**src/rtl/circuit1_sweep_ctrl.sv**
```systemverilog
// rtl/circuit1_sweep_ctrl.sv - exhaustive 16-vector sweep sequencer for circuit1
//
// Purpose:
//   On an accepted start, drives every {A,B,C,D} combination into circuit1 in
//   ascending order. Each vector is held for SETTLE_CYCLES cycles and then
//   sampled for one cycle. The sampled X values form a 16-entry truth table,
//   which is compared against an expected mask captured at start.
//
// Parameters:
//   SETTLE_CYCLES  hold cycles per vector before sampling (0 behaves as 1)
//
// Ports:
//   clk           in   system clock, rising edge
//   rst           in   synchronous active-high reset
//   start         in   begin a sweep (accepted only when idle)
//   expected[15:0] in  expected X per vector, captured on accepted start
//   x_in          in   X output of circuit1
//   a_out..d_out  out  vector bits 3..0 to circuit1
//   busy          out  sweep in progress
//   done          out  one-cycle completion pulse
//   truth_table   out  sampled X, bit i = vector i
//   mismatch_cnt  out  count of bits differing from expected (0..16)
//   pass          out  no mismatches in the last completed sweep

module circuit1_sweep_ctrl #(
    parameter int SETTLE_CYCLES = 2
) (
    input  logic        clk,
    input  logic        rst,
    input  logic        start,
    input  logic [15:0] expected,
    input  logic        x_in,
    output logic        a_out,
    output logic        b_out,
    output logic        c_out,
    output logic        d_out,
    output logic        busy,
    output logic        done,
    output logic [15:0] truth_table,
    output logic [4:0]  mismatch_cnt,
    output logic        pass
);

    localparam int S_EFF = (SETTLE_CYCLES < 1) ? 1 : SETTLE_CYCLES;
    localparam int CW    = (S_EFF > 1) ? $clog2(S_EFF) : 1;
    localparam logic [CW-1:0] CNT_LAST = CW'(S_EFF - 1);

    typedef enum logic [1:0] {
        ST_IDLE   = 2'd0,
        ST_SETTLE = 2'd1,
        ST_SAMPLE = 2'd2,
        ST_DONE   = 2'd3
    } state_t;

    state_t          state_q, state_d;
    logic [3:0]      idx_q, idx_d;
    logic [CW-1:0]   cnt_q, cnt_d;
    logic [15:0]     exp_q, exp_d;
    logic [15:0]     tt_q, tt_d;
    logic [4:0]      mm_q, mm_d;
    logic [3:0]      vec_q, vec_d;
    logic            busy_q, busy_d;
    logic            done_q, done_d;
    logic            pass_q, pass_d;
    logic            bit_miss;

    // State and datapath registers
    always_ff @(posedge clk) begin
        if (rst) begin
            state_q <= ST_IDLE;
            idx_q   <= 4'd0;
            cnt_q   <= '0;
            exp_q   <= 16'd0;
            tt_q    <= 16'd0;
            mm_q    <= 5'd0;
            vec_q   <= 4'd0;
            busy_q  <= 1'b0;
            done_q  <= 1'b0;
            pass_q  <= 1'b0;
        end else begin
            state_q <= state_d;
            idx_q   <= idx_d;
            cnt_q   <= cnt_d;
            exp_q   <= exp_d;
            tt_q    <= tt_d;
            mm_q    <= mm_d;
            vec_q   <= vec_d;
            busy_q  <= busy_d;
            done_q  <= done_d;
            pass_q  <= pass_d;
        end
    end

    // Next-state logic
    always_comb begin
        state_d = state_q;
        case (state_q)
            ST_IDLE:   if (start) state_d = ST_SETTLE;
            ST_SETTLE: if (cnt_q == CNT_LAST) state_d = ST_SAMPLE;
            ST_SAMPLE: state_d = (idx_q == 4'd15) ? ST_DONE : ST_SETTLE;
            ST_DONE:   state_d = ST_IDLE;
            default:   state_d = ST_IDLE;
        endcase
    end

    assign bit_miss = (x_in != exp_q[idx_q]);

    // Output and datapath next values
    always_comb begin
        idx_d  = idx_q;
        cnt_d  = cnt_q;
        exp_d  = exp_q;
        tt_d   = tt_q;
        mm_d   = mm_q;
        pass_d = pass_q;
        case (state_q)
            ST_IDLE: begin
                if (start) begin
                    exp_d = expected;
                    tt_d  = 16'd0;
                    mm_d  = 5'd0;
                    idx_d = 4'd0;
                    cnt_d = '0;
                end
            end
            ST_SETTLE: begin
                if (cnt_q != CNT_LAST) cnt_d = cnt_q + 1'b1;
            end
            ST_SAMPLE: begin
                tt_d[idx_q] = x_in;
                mm_d        = mm_q + {4'd0, bit_miss};
                if (idx_q == 4'd15) begin
                    // pass must be valid in the same cycle as done, so it
                    // is taken from the count including the final sample
                    pass_d = (mm_d == 5'd0);
                end else begin
                    idx_d = idx_q + 4'd1;
                    cnt_d = '0;
                end
            end
            default: ;
        endcase

        // Registered outputs are derived from the upcoming state so they
        // line up with the state they describe.
        vec_d  = (state_d == ST_SETTLE || state_d == ST_SAMPLE) ? idx_d : 4'd0;
        busy_d = (state_d != ST_IDLE);
        done_d = (state_d == ST_DONE);
    end

    assign {a_out, b_out, c_out, d_out} = vec_q;
    assign busy         = busy_q;
    assign done         = done_q;
    assign truth_table  = tt_q;
    assign mismatch_cnt = mm_q;
    assign pass         = pass_q;

endmodule

```
**config.mk**
```make
export PLATFORM = ihp-sg13g2
export DESIGN_NAME = circuit1_sweep_ctrl
export DESIGN_NICKNAME = d
export VERILOG_FILES = /design/src/rtl/circuit1_sweep_ctrl.sv
export SDC_FILE = /design/constraint.sdc
export NUM_CORES = 1
export LEC_CHECK = 0
export BUFFER_PORTS_ARGS = -buffer_cell sg13g2_buf_2
export CAP_MARGIN = 20
export CORE_AREA = 25 25 142 145
export DETAILED_ROUTE_END_ITERATION = 16
export DIE_AREA = 0 0 167 170
export HOLD_SLACK_MARGIN = 0.02
export PLACE_DENSITY = 0.51
export REMOVE_ABC_BUFFERS = 1
export SYNTH_ARGS = -nofsm -noshare
export SYNTH_HDL_FRONTEND = slang
export SYNTH_SLANG_ARGS = --single-unit
```
**constraint.sdc**
```tcl
create_clock -name clk -period 1.9 [get_ports clk]
set_input_delay 0.475 -clock clk [delete_from_list [all_inputs] [get_ports clk]]
set_output_delay 0.475 -clock clk [all_outputs]
set_load 0.02 [all_outputs]
```
Yosys cells after proc, flatten, opt, wreduce, memory -nomap -nowiden
Cells that the tools add are included.

Register bits: 51. Bits in read-only memories: 0. Memories: 0. RAM bits: 0. Input port bits: 20. Output and inout port bits: 28. Logic and storage cells: 58. Latch bits: 0.

Reduce and logical (&&, ||, !) cells: 12. Equal/unequal tests: 10. Shift operators: 0. Add/subtract/negate cells: 3. Bitwise logic cells: 1. Divide/modulo/power cells: 0. $mul: 0. Mux-type cells: 20. $lt $le $gt $ge: 2.

Operators with widths (number): 16-bit case mux with 2 select lines (1); 16-bit bitwise mux (1); 16-bit 2-to-1 mux (1); 5-bit case mux with 2 select lines (1); 2-bit equality test (second input constant) (4); 4-bit 2-to-1 mux (2); 2-bit case mux with 4 select lines (1); 4-bit case mux with 2 select lines (1); 2-bit 2-to-1 mux (3); 2-bit AND reduction (3); 5-bit by 1-bit adder with 5-bit output (1); 5-bit logical NOT (1); 4-bit by 5-bit less-than comparator with 1-bit output (second input constant) (1); 1-bit 2-to-1 mux (5); 5-bit 2-to-1 mux (1); 4-bit by 1-bit adder with 4-bit output (second input constant) (1); 1-bit binary-select mux with 4-bit select (1); 1-bit demux with 4-bit select (1); 2-bit by 1-bit equality test with 1-bit output (second input constant) (2); 4-bit equality test (second input constant) (1); 4-bit by 1-bit greater-or-equal comparator with 1-bit output (second input constant) (1); 2-bit != test (second input constant) (2); 2-bit nonzero test (2); 1-bit case mux with 3 select lines (1); other kinds (9) (9).

Depth between registers and ports, before layout
Gate-level depths: netlist of run 1.

Depth in word-level cells: 7. Mapped depth: 7. Mapped depth without buffers: 5.

Worst setup path before layout of run 1
No wires, ideal clock.

Kind: register to register. Start point: register idx_q[2]. End point: register mm_q[2], in the netlist mismatch_cnt[2]. Required time: 1781 ps. Library setup time: 119 ps. Buffers on the path: 2. Path slack: 574 ps. Cell stages (with the launch flop): 8. Arrival time: 1207 ps. Cells stage by stage: dfrbpq_1 > buf_16 > mux4_1 > mux4_1 > xnor2_1 > buf_4 > or4_1 > nand3_1.

Cells in the longest elaborated chain, start to end: 5.

Ends and longest elaborated chain: start: declaration (RTL line 56) `logic [3:0] idx_q, idx_d;`; start signal: assignment (RTL line 82) `idx_q <= idx_d;`; 1-bit binary-select mux with 4-bit select (RTL line 106) `assign bit_miss = (x_in != exp_q[idx_q]);`; 1-bit 2-to-1 mux (implied by the code) (RTL line 106); 1-bit != test (RTL line 106); 5-bit by 1-bit adder with 5-bit output (RTL line 131) `mm_d = mm_q + {4'd0, bit_miss};`; 5-bit case mux with 2 select lines (RTL line 116) `case (state_q)`; end signal: assignment (RTL line 86) `mm_q <= mm_d;`; end: declaration (RTL line 60) `logic [4:0] mm_q, mm_d;`.

Every way passes these cells. The select of a mux whose other input is x is not followed. A chain may end at the register's enable or synchronous reset.

Worst setup path after layout of run 1
Start point: register idx_q[2]. End point: register mm_q[1], in the netlist mismatch_cnt[1].

The elaborated chain is that of the path after synthesis.

==> impl_metrics.csv, run 1 <==
group,metric,value,unit
floorplan,io_pins,48,
clocking,clk_pin_slew_worst_paths,0.05,ns
sta,max_slew_margin,0.842,
drt,vias_per_cell,5.34,
sta,slew_viol_final,0,
setup_path,critPathLaunchType,"flop",
logic_synthesis,ys_seq_area_frac,0.538,
cells_and_area,area_growth,18.9,%
place,portBuffers,47,
job,cap_violations,0,
clocking,post_cts_resized,0,
floorplan,die_y,170,um
grt,grt_pass1_vias,2152,
setup_path,critPathArrivalTime,1.67,ns
sta,grt_setup_unrepaired,"no",
floorplan,placementRows,31,
floorplan,taps,0,
hold_path,holdPathEnd,"exp_q[7]$_SDFFE_PP0P_",
clocking,htreeDepth,3,
cells_and_area,fillCellCount,894,
setup_path,cp_num_buf_inv,1,
sta,period_needed,1.55,ns
floorplan,initial_core_util,0.341,
run_status,status,"finished clean",
drt,firstDrtPassIters,4,
sta,hold_viol_final,0,
setup_path,end_kind,"flop",
sta,max_freq,0.644,GHz
drt,drc,0,
setup_path,cp_top_family,"multiplexers",
setup_path,ff2ff_setup_slack,0.35,ns
setup_path,worstPathCellList,"mux4_1 > mux4_1 > xnor2_1 > buf_1 > or4_1 > nand3_1",
drt,drt-initial-drc-count,92,
drt,wl_metal4,78,um
logic_synthesis,syn_inst,271,
setup_path,crit_type,"flop to flop",
logic_synthesis,ys_ff_latch,51,
grt,grt_max_degree,9,
place,pre_cts_slack,0.368,ns
setup_path,cpMostUsedCell,"mux4_1",
setup_path,r2r-start,"idx_q[2]$_SDFF_PP0_",
grt,grt_overflow_total,0,
hold_path,min_from,"exp_q[7]$_SDFFE_PP0P_",
clocking,cts_tree,"built",
sta,min_period_over_period,0.817,
setup_path,worstPathMaxFanout,8,
drt,ant_nets,0,
clocking,clock_latency,0.24,ns
hold_path,hold_path_class,"flop to flop",
sta,max_slew.worst_pin.slew,0.397,ns
cells_and_area,diodes,0,
clocking,clockRootBuffer,"buf_4",
drt,wl_metal3,3840,um
sta,setup_viol,0,
grt,gr-usage-all-layers,0.0427,
drt,via_count,2046,
drt,wl,8660,um
logic_synthesis,ys_types,29,
hold_path,hold_depth,2,
setup_path,r2r_cells,6,
floorplan,core_region_area,13600,um^2
sta,setup_tns,0,ns
sta,drv_fanout,0,
drt,wl_metal2,4750,um
setup_path,r2r-end,"mismatch_cnt[1]$_SDFFE_PP0P_",
grt,antenna_found_initial,0,
clocking,hold_buffers,0,
power_and_ir_drop,ir_drop,5.01,mV
setup_path,critPathSlowestCell,"dfrbpq_1",
clocking,numCtsBuffers,9,
logic_synthesis,syn_avg_cell_area,17.1,um^2
floorplan,fp.dieW,167,um
setup_path,required,2.02,ns
clocking,cts.sink_count,51,
sta,setup_slack,0.348,ns
power_and_ir_drop,leakage,514,nW
logic_synthesis,synth_area,4650,um^2
setup_path,cpPeakStageDelay,0.31,ns
cells_and_area,drive_above_1_share,0.157,
cells_and_area,nets,400,
drt,wire_per_inst,22.6,um
logic_synthesis,yosysWarnings,1,
clocking,cts_setup_buffers,0,
power_and_ir_drop,power.density,365,nW/um^2
clocking,cts_buffer_depth,2,
sta,finClkSkew,0.00914,ns
place,gp_congestion,0.472,
grt,grt_pass1_wl,13700,um
place,dp_hpwl,6780,um
floorplan,dieArea,28400,um^2
## how the worst max path moves through the flow
stage,startpoint,to,depth (start not counted)
floorplan,idx_q[2]$_SDFF_PP0_,mismatch_cnt[4]$_SDFFE_PP0P_,5
global placement,start,exp_q[14]$_SDFFE_PP0P_,6
detailed placement,idx_q[2]$_SDFF_PP0_,mismatch_cnt[3]$_SDFFE_PP0P_,6
CTS,idx_q[2]$_SDFF_PP0_,mismatch_cnt[1]$_SDFFE_PP0P_,6
global route,idx_q[2]$_SDFF_PP0_,mismatch_cnt[3]$_SDFFE_PP0P_,6
finish,idx_q[2]$_SDFF_PP0_,mismatch_cnt[1]$_SDFFE_PP0P_,6
## area by class of cell
type                       count  area (um^2)  area share
timing repair buffer          66          568       0.103
clock buffer                   9          131      0.0236
inverter                       3         16.3     0.00296
clock inverter                 5         27.2     0.00493
tie                           51          370      0.0670
sequential                    51         2500       0.452
multi-input combinational    198         1910       0.346
## kinds of logic after synthesis
group,count (synthesis),share of synthesized area
XOR/XNOR,1,0.00312
other,1,0.00156
AO/OA/AOI/OAI,43,0.0847
multiplexers,9,0.0566
flip-flops,51,0.538
buffers and inverters,21,0.0488
AND/OR/NAND/NOR,145,0.267
## stage by stage
stage | util | hold WS (ns) | instances | cell area, um^2 | power [mW]
after floorplan | - | 0.271 | 303 | 4800 | 1.56
after global placement | 0.394 | 0.294 | 369 | 5370 | 1.62
after detailed placement | 0.394 | 0.293 | 369 | 5370 | 1.62
after CTS | 0.406 | 0.306 | 383 | 5520 | 2.04
after global routing | 0.406 | 0.326 | 383 | 5520 | 2.09
final | 0.406 | 0.301 | 383 | 5520 | 2.02
## sequential cells by signal, indices dropped and copies added (netlist names)
| register | count |
|---|---|
| truth_table | 16 |
| cnt_q | 1 |
| vec_q | 4 |
| done | 1 |
| mismatch_cnt | 5 |
| idx_q | 4 |
| state_q | 2 |
| exp_q | 16 |
| pass | 1 |
| busy | 1 |
## Yosys cell counts, drive strengths merged
| library cell | n | area (um^2) |
|---|---|---|
| nor2b | 9 | 81.6 |
| nor3 | 5 | 52.6 |
| dfrbpq | 51 | 2500 |
| and2 | 9 | 81.6 |
| or4 | 4 | 58.1 |
| o21ai | 5 | 45.4 |
| nand2b | 7 | 63.5 |
| or3 | 1 | 12.7 |
| mux4 | 5 | 191 |
| a21oi | 36 | 327 |
| nand2 | 53 | 385 |
| a22oi | 2 | 21.7 |
| mux2 | 4 | 72.6 |
| nor4 | 3 | 43.5 |
| inv | 3 | 16.3 |
| tiehi | 1 | 7.26 |
| nand4 | 2 | 21.8 |
| buf | 18 | 210 |
| xnor2 | 1 | 14.5 |
| or2 | 1 | 9.07 |
| nand3b | 1 | 12.7 |
| nor2 | 18 | 131 |
| nand3 | 32 | 290 |
## layout by cell type (no fill, tap or decap)
master    count
or4_1         4
mux2_1        4
nor3_1        4
or3_1         1
nand2_1      53
buf_1        17
inv_1         8
nor4_2        1
nor2b_1       9
tiehi        51
nand3_1      32
a22oi_1       2
dfrbpq_1     51
nand2b_1      7
o21ai_1       5
nor3_2        1
xnor2_1       1
buf_2        49
nor4_1        2
buf_4         9
a21oi_1      36
nand3b_1      1
nor2_1       18
or2_1         1
and2_1        9
mux4_1        5
nand4_1       2
## routing by layer
layer | GRT usage | vias up | part of all wire
Metal3 | 0.0662 | 12 | 0.44
Metal2 | 0.110 | 892 | 0.55
Metal4 | 0 | 0 | 0.0090
Metal1 | - | 1142 | -
Metal5 | 0 | - | 0
## tightest hold or removal path, stage by stage, from the launching register on
cell and delay [ns]:
dfrbpq_1 0.18, nand2_1 0.03, a21oi_1 0.05
## power by group
group / total (mW) / internal (mW) / switching (mW)
Combinational: 0.109 / 0.0392 / 0.0697
Sequential: 1.49 / 1.48 / 0.00908
Clock: 0.422 / 0.183 / 0.239
No activity file was read; power rests on OpenSTA's default activity.
==> inputs of run 2 (changes only) <==
--- a/config.mk
+++ b/config.mk
@@ -11,7 +11,7 @@
 export DETAILED_ROUTE_END_ITERATION = 16
 export DIE_AREA = 0 0 167 170
 export HOLD_SLACK_MARGIN = 0.02
-export PLACE_DENSITY = 0.51
+export PLACE_DENSITY = 0.53
 export REMOVE_ABC_BUFFERS = 1
 export SYNTH_ARGS = -nofsm -noshare
 export SYNTH_HDL_FRONTEND = slang
==> constraint.sdc (replaced) <==
create_clock -name clk -period 1.4 [get_ports clk]
set_input_delay 0.35 -clock clk [delete_from_list [all_inputs] [get_ports clk]]
set_output_delay 0.35 -clock clk [all_outputs]
set_load 0.02 [all_outputs]
==> run 2 against run 1 <==
Compared with the run above:
- worst hold slack got worse by 0.029 ns
- worst setup slack got worse by 0.28 ns
- wire length rose by 4.0%
- critical path type unchanged
- critical endpoint is now mismatch_cnt[4]$_SDFFE_PP0P_
- largest power group unchanged
==> impl_metrics.csv, run 2 (synthesis gave the netlist of run 1 again) <==
group,metric,value,unit
drt,wl,9010,um
power_and_ir_drop,ir_drop,8.30,mV
place,gp_congestion,0.467,
setup_path,critPathSlowestCell,"dfrbpq_2",
grt,antenna_found_initial,0,
drt,wire_per_inst,23.2,um
cells_and_area,instances_no_fill,389,
place,post-place-cells,373,
setup_path,r2r-start,"idx_q[2]$_SDFF_PP0_",
cells_and_area,drive_above_1_share,0.167,
grt,grt_overflow_total,0,
grt,gr-usage-all-layers,0.0438,
drt,via_count,2076,
place,portBuffers,47,
drt,ant_nets,0,
clocking,htreeDepth,3,
clocking,cts_tree,"built",
floorplan,core_region_area,13600,um^2
sta,max_freq,0.748,GHz
setup_path,crit_type,"flop to flop",
sta,max_slew_margin,0.859,
setup_path,cpMostUsedCell,"mux4_1",
setup_path,setup.worst_path.start,"idx_q[2]$_SDFF_PP0_",
cells_and_area,final_cell_mix,"nand2_1, tiehi, buf_2",
clocking,cts.sink_count,51,
sta,drv_fanout,0,
cells_and_area,diodes,0,
grt,grt_max_degree,9,
drt,vias_per_cell,5.34,
floorplan,io_pins,48,
clocking,clock_latency,0.24,ns
floorplan,die_y,170,um
drt,drt-initial-drc-count,77,
clocking,clk_pin_slew_worst_paths,0.05,ns
floorplan,fp.dieW,167,um
sta,slew_viol_final,0,
floorplan,taps,0,
sta,hold_viol_final,0,
clocking,cts_buffer_depth,2,
clocking,numCtsBuffers,9,
cells_and_area,area_growth,20.2,%
grt,grt-busiest-layer,"Metal2",
cells_and_area,final_common_cell,"nand2_1",
hold_path,hold_path_class,"primary input to flop",
sta,finClkSkew,0.00779,ns
floorplan,dieArea,28400,um^2
setup_path,worstPathMaxFanout,5,
clocking,clockRootBuffer,"buf_4",
sta,grt_setup_unrepaired,"no",
sta,setup_viol,0,
sta,period_needed,1.34,ns
floorplan,placementRows,31,
setup_path,worstPathCellList,"mux4_1 > mux4_1 > xnor2_1 > buf_2 > or4_1 > nand3_1",
sta,min_period_over_period,0.955,
grt,use_metal4,0,
power_and_ir_drop,leakage,511,nW
job,cap_violations,0,
floorplan,initial_core_util,0.341,
cells_and_area,nets,406,
grt,grt_pass1_wl,13800,um
sta,max_slew.worst_pin.slew,0.354,ns
drt,wl_metal2,4930,um
setup_path,end_kind,"flop",
drt,firstDrtPassIters,4,
setup_path,cpPeakStageDelay,0.26,ns
run_status,status,"finished clean",
power_and_ir_drop,finalPower,2.75,mW
setup_path,cp_num_buf_inv,1,
setup_path,critPathLaunchType,"flop",
grt,grt_pass1_vias,2165,
setup_path,required,1.52,ns
drt,wl_metal4,106,um
place,dp_hpwl,6970,um
setup_path,cp_top_family,"multiplexers",
hold_path,min_from,"expected[1]",
setup_path,critPathArrivalTime,1.46,ns
grt,grtUsagemetal2,0.110,
power_and_ir_drop,power.density,492,nW/um^2
drt,drc,0,
drt,wl_metal3,3970,um
grt,metal3_usage,0.0697,
[run 2: cell count changes in the layout (fill, tap and decap cells not counted)]
cell      delta
buf_1        +3
buf_2        +2
buf_4        +1
dfrbpq_1     -1
dfrbpq_2     +1
nor2b_1      -1
nor2b_2      +1
[run 2: final cells by class]
class                      instances  area [um^2]
clock buffer                       9          131
clock inverter                     5         27.2
timing repair buffer              72          622
inverter                           3         16.3
sequential                        51         2500
fill                             897         8030
multi-input combinational        198         1920
tie                               51          370
[run 2: layer usage]
metal   vias up  share of wire
Metal1     1153              -
Metal2      894           0.55
Metal3       27           0.44
Metal4        2          0.012
Metal5        -        0.00022
[run 2: worst paths after layout]
kind | to | slack (ns) | cells past startpoint
worst max-delay path | mismatch_cnt[4]$_SDFFE_PP0P_ | 0.06 | 6
worst min-delay path | exp_q[1]$_SDFFE_PP0P_ | 0.27 | 3
worst max register to register | mismatch_cnt[4]$_SDFFE_PP0P_ | 0.06 | 6
worst min register to register | exp_q[13]$_SDFFE_PP0P_ | 0.31 | 2
[run 2: worst reg2reg max path, stage delays in order, from the launching register on]
cell and delay (ns):
dfrbpq_2 0.26, mux4_1 0.25, mux4_1 0.21, xnor2_1 0.14, buf_2 0.12, or4_1 0.20
nand3_1 0.04
[run 2: where the power goes]
group	total [mW]	switching (mW)	internal, mW
Clock	0.577	0.328	0.248
Combinational	0.154	0.0946	0.0596
Sequential	2.02	0.0146	2.00
[run 2: per-stage QoR]
| stage | setup WS (ns) | utilization | hold WS [ns] | setup TNS, ns | area (um^2) |
|---|---|---|---|---|---|
| after floorplan | -0.0601 | - | 0.271 | -0.293 | 4800 |
| after global placement | 0.0197 | 0.397 | 0.292 | 0 | 5400 |
| after detailed placement | -0.0271 | 0.397 | 0.294 | -0.0835 | 5400 |
| after CTS | 0.0322 | 0.408 | 0.259 | 0 | 5560 |
| after global routing | 0.00292 | 0.410 | 0.242 | 0 | 5580 |
| final | 0.0632 | 0.410 | 0.272 | 0 | 5580 |
[run 2: what timing repair did]
action | CTS | global route
endpoints found under the setup margin | 6 | 7
setup buffers | 0 | 2
hold buffers | 0 | 0
pin swaps | 0 | 1
resized for setup | 1 | 3
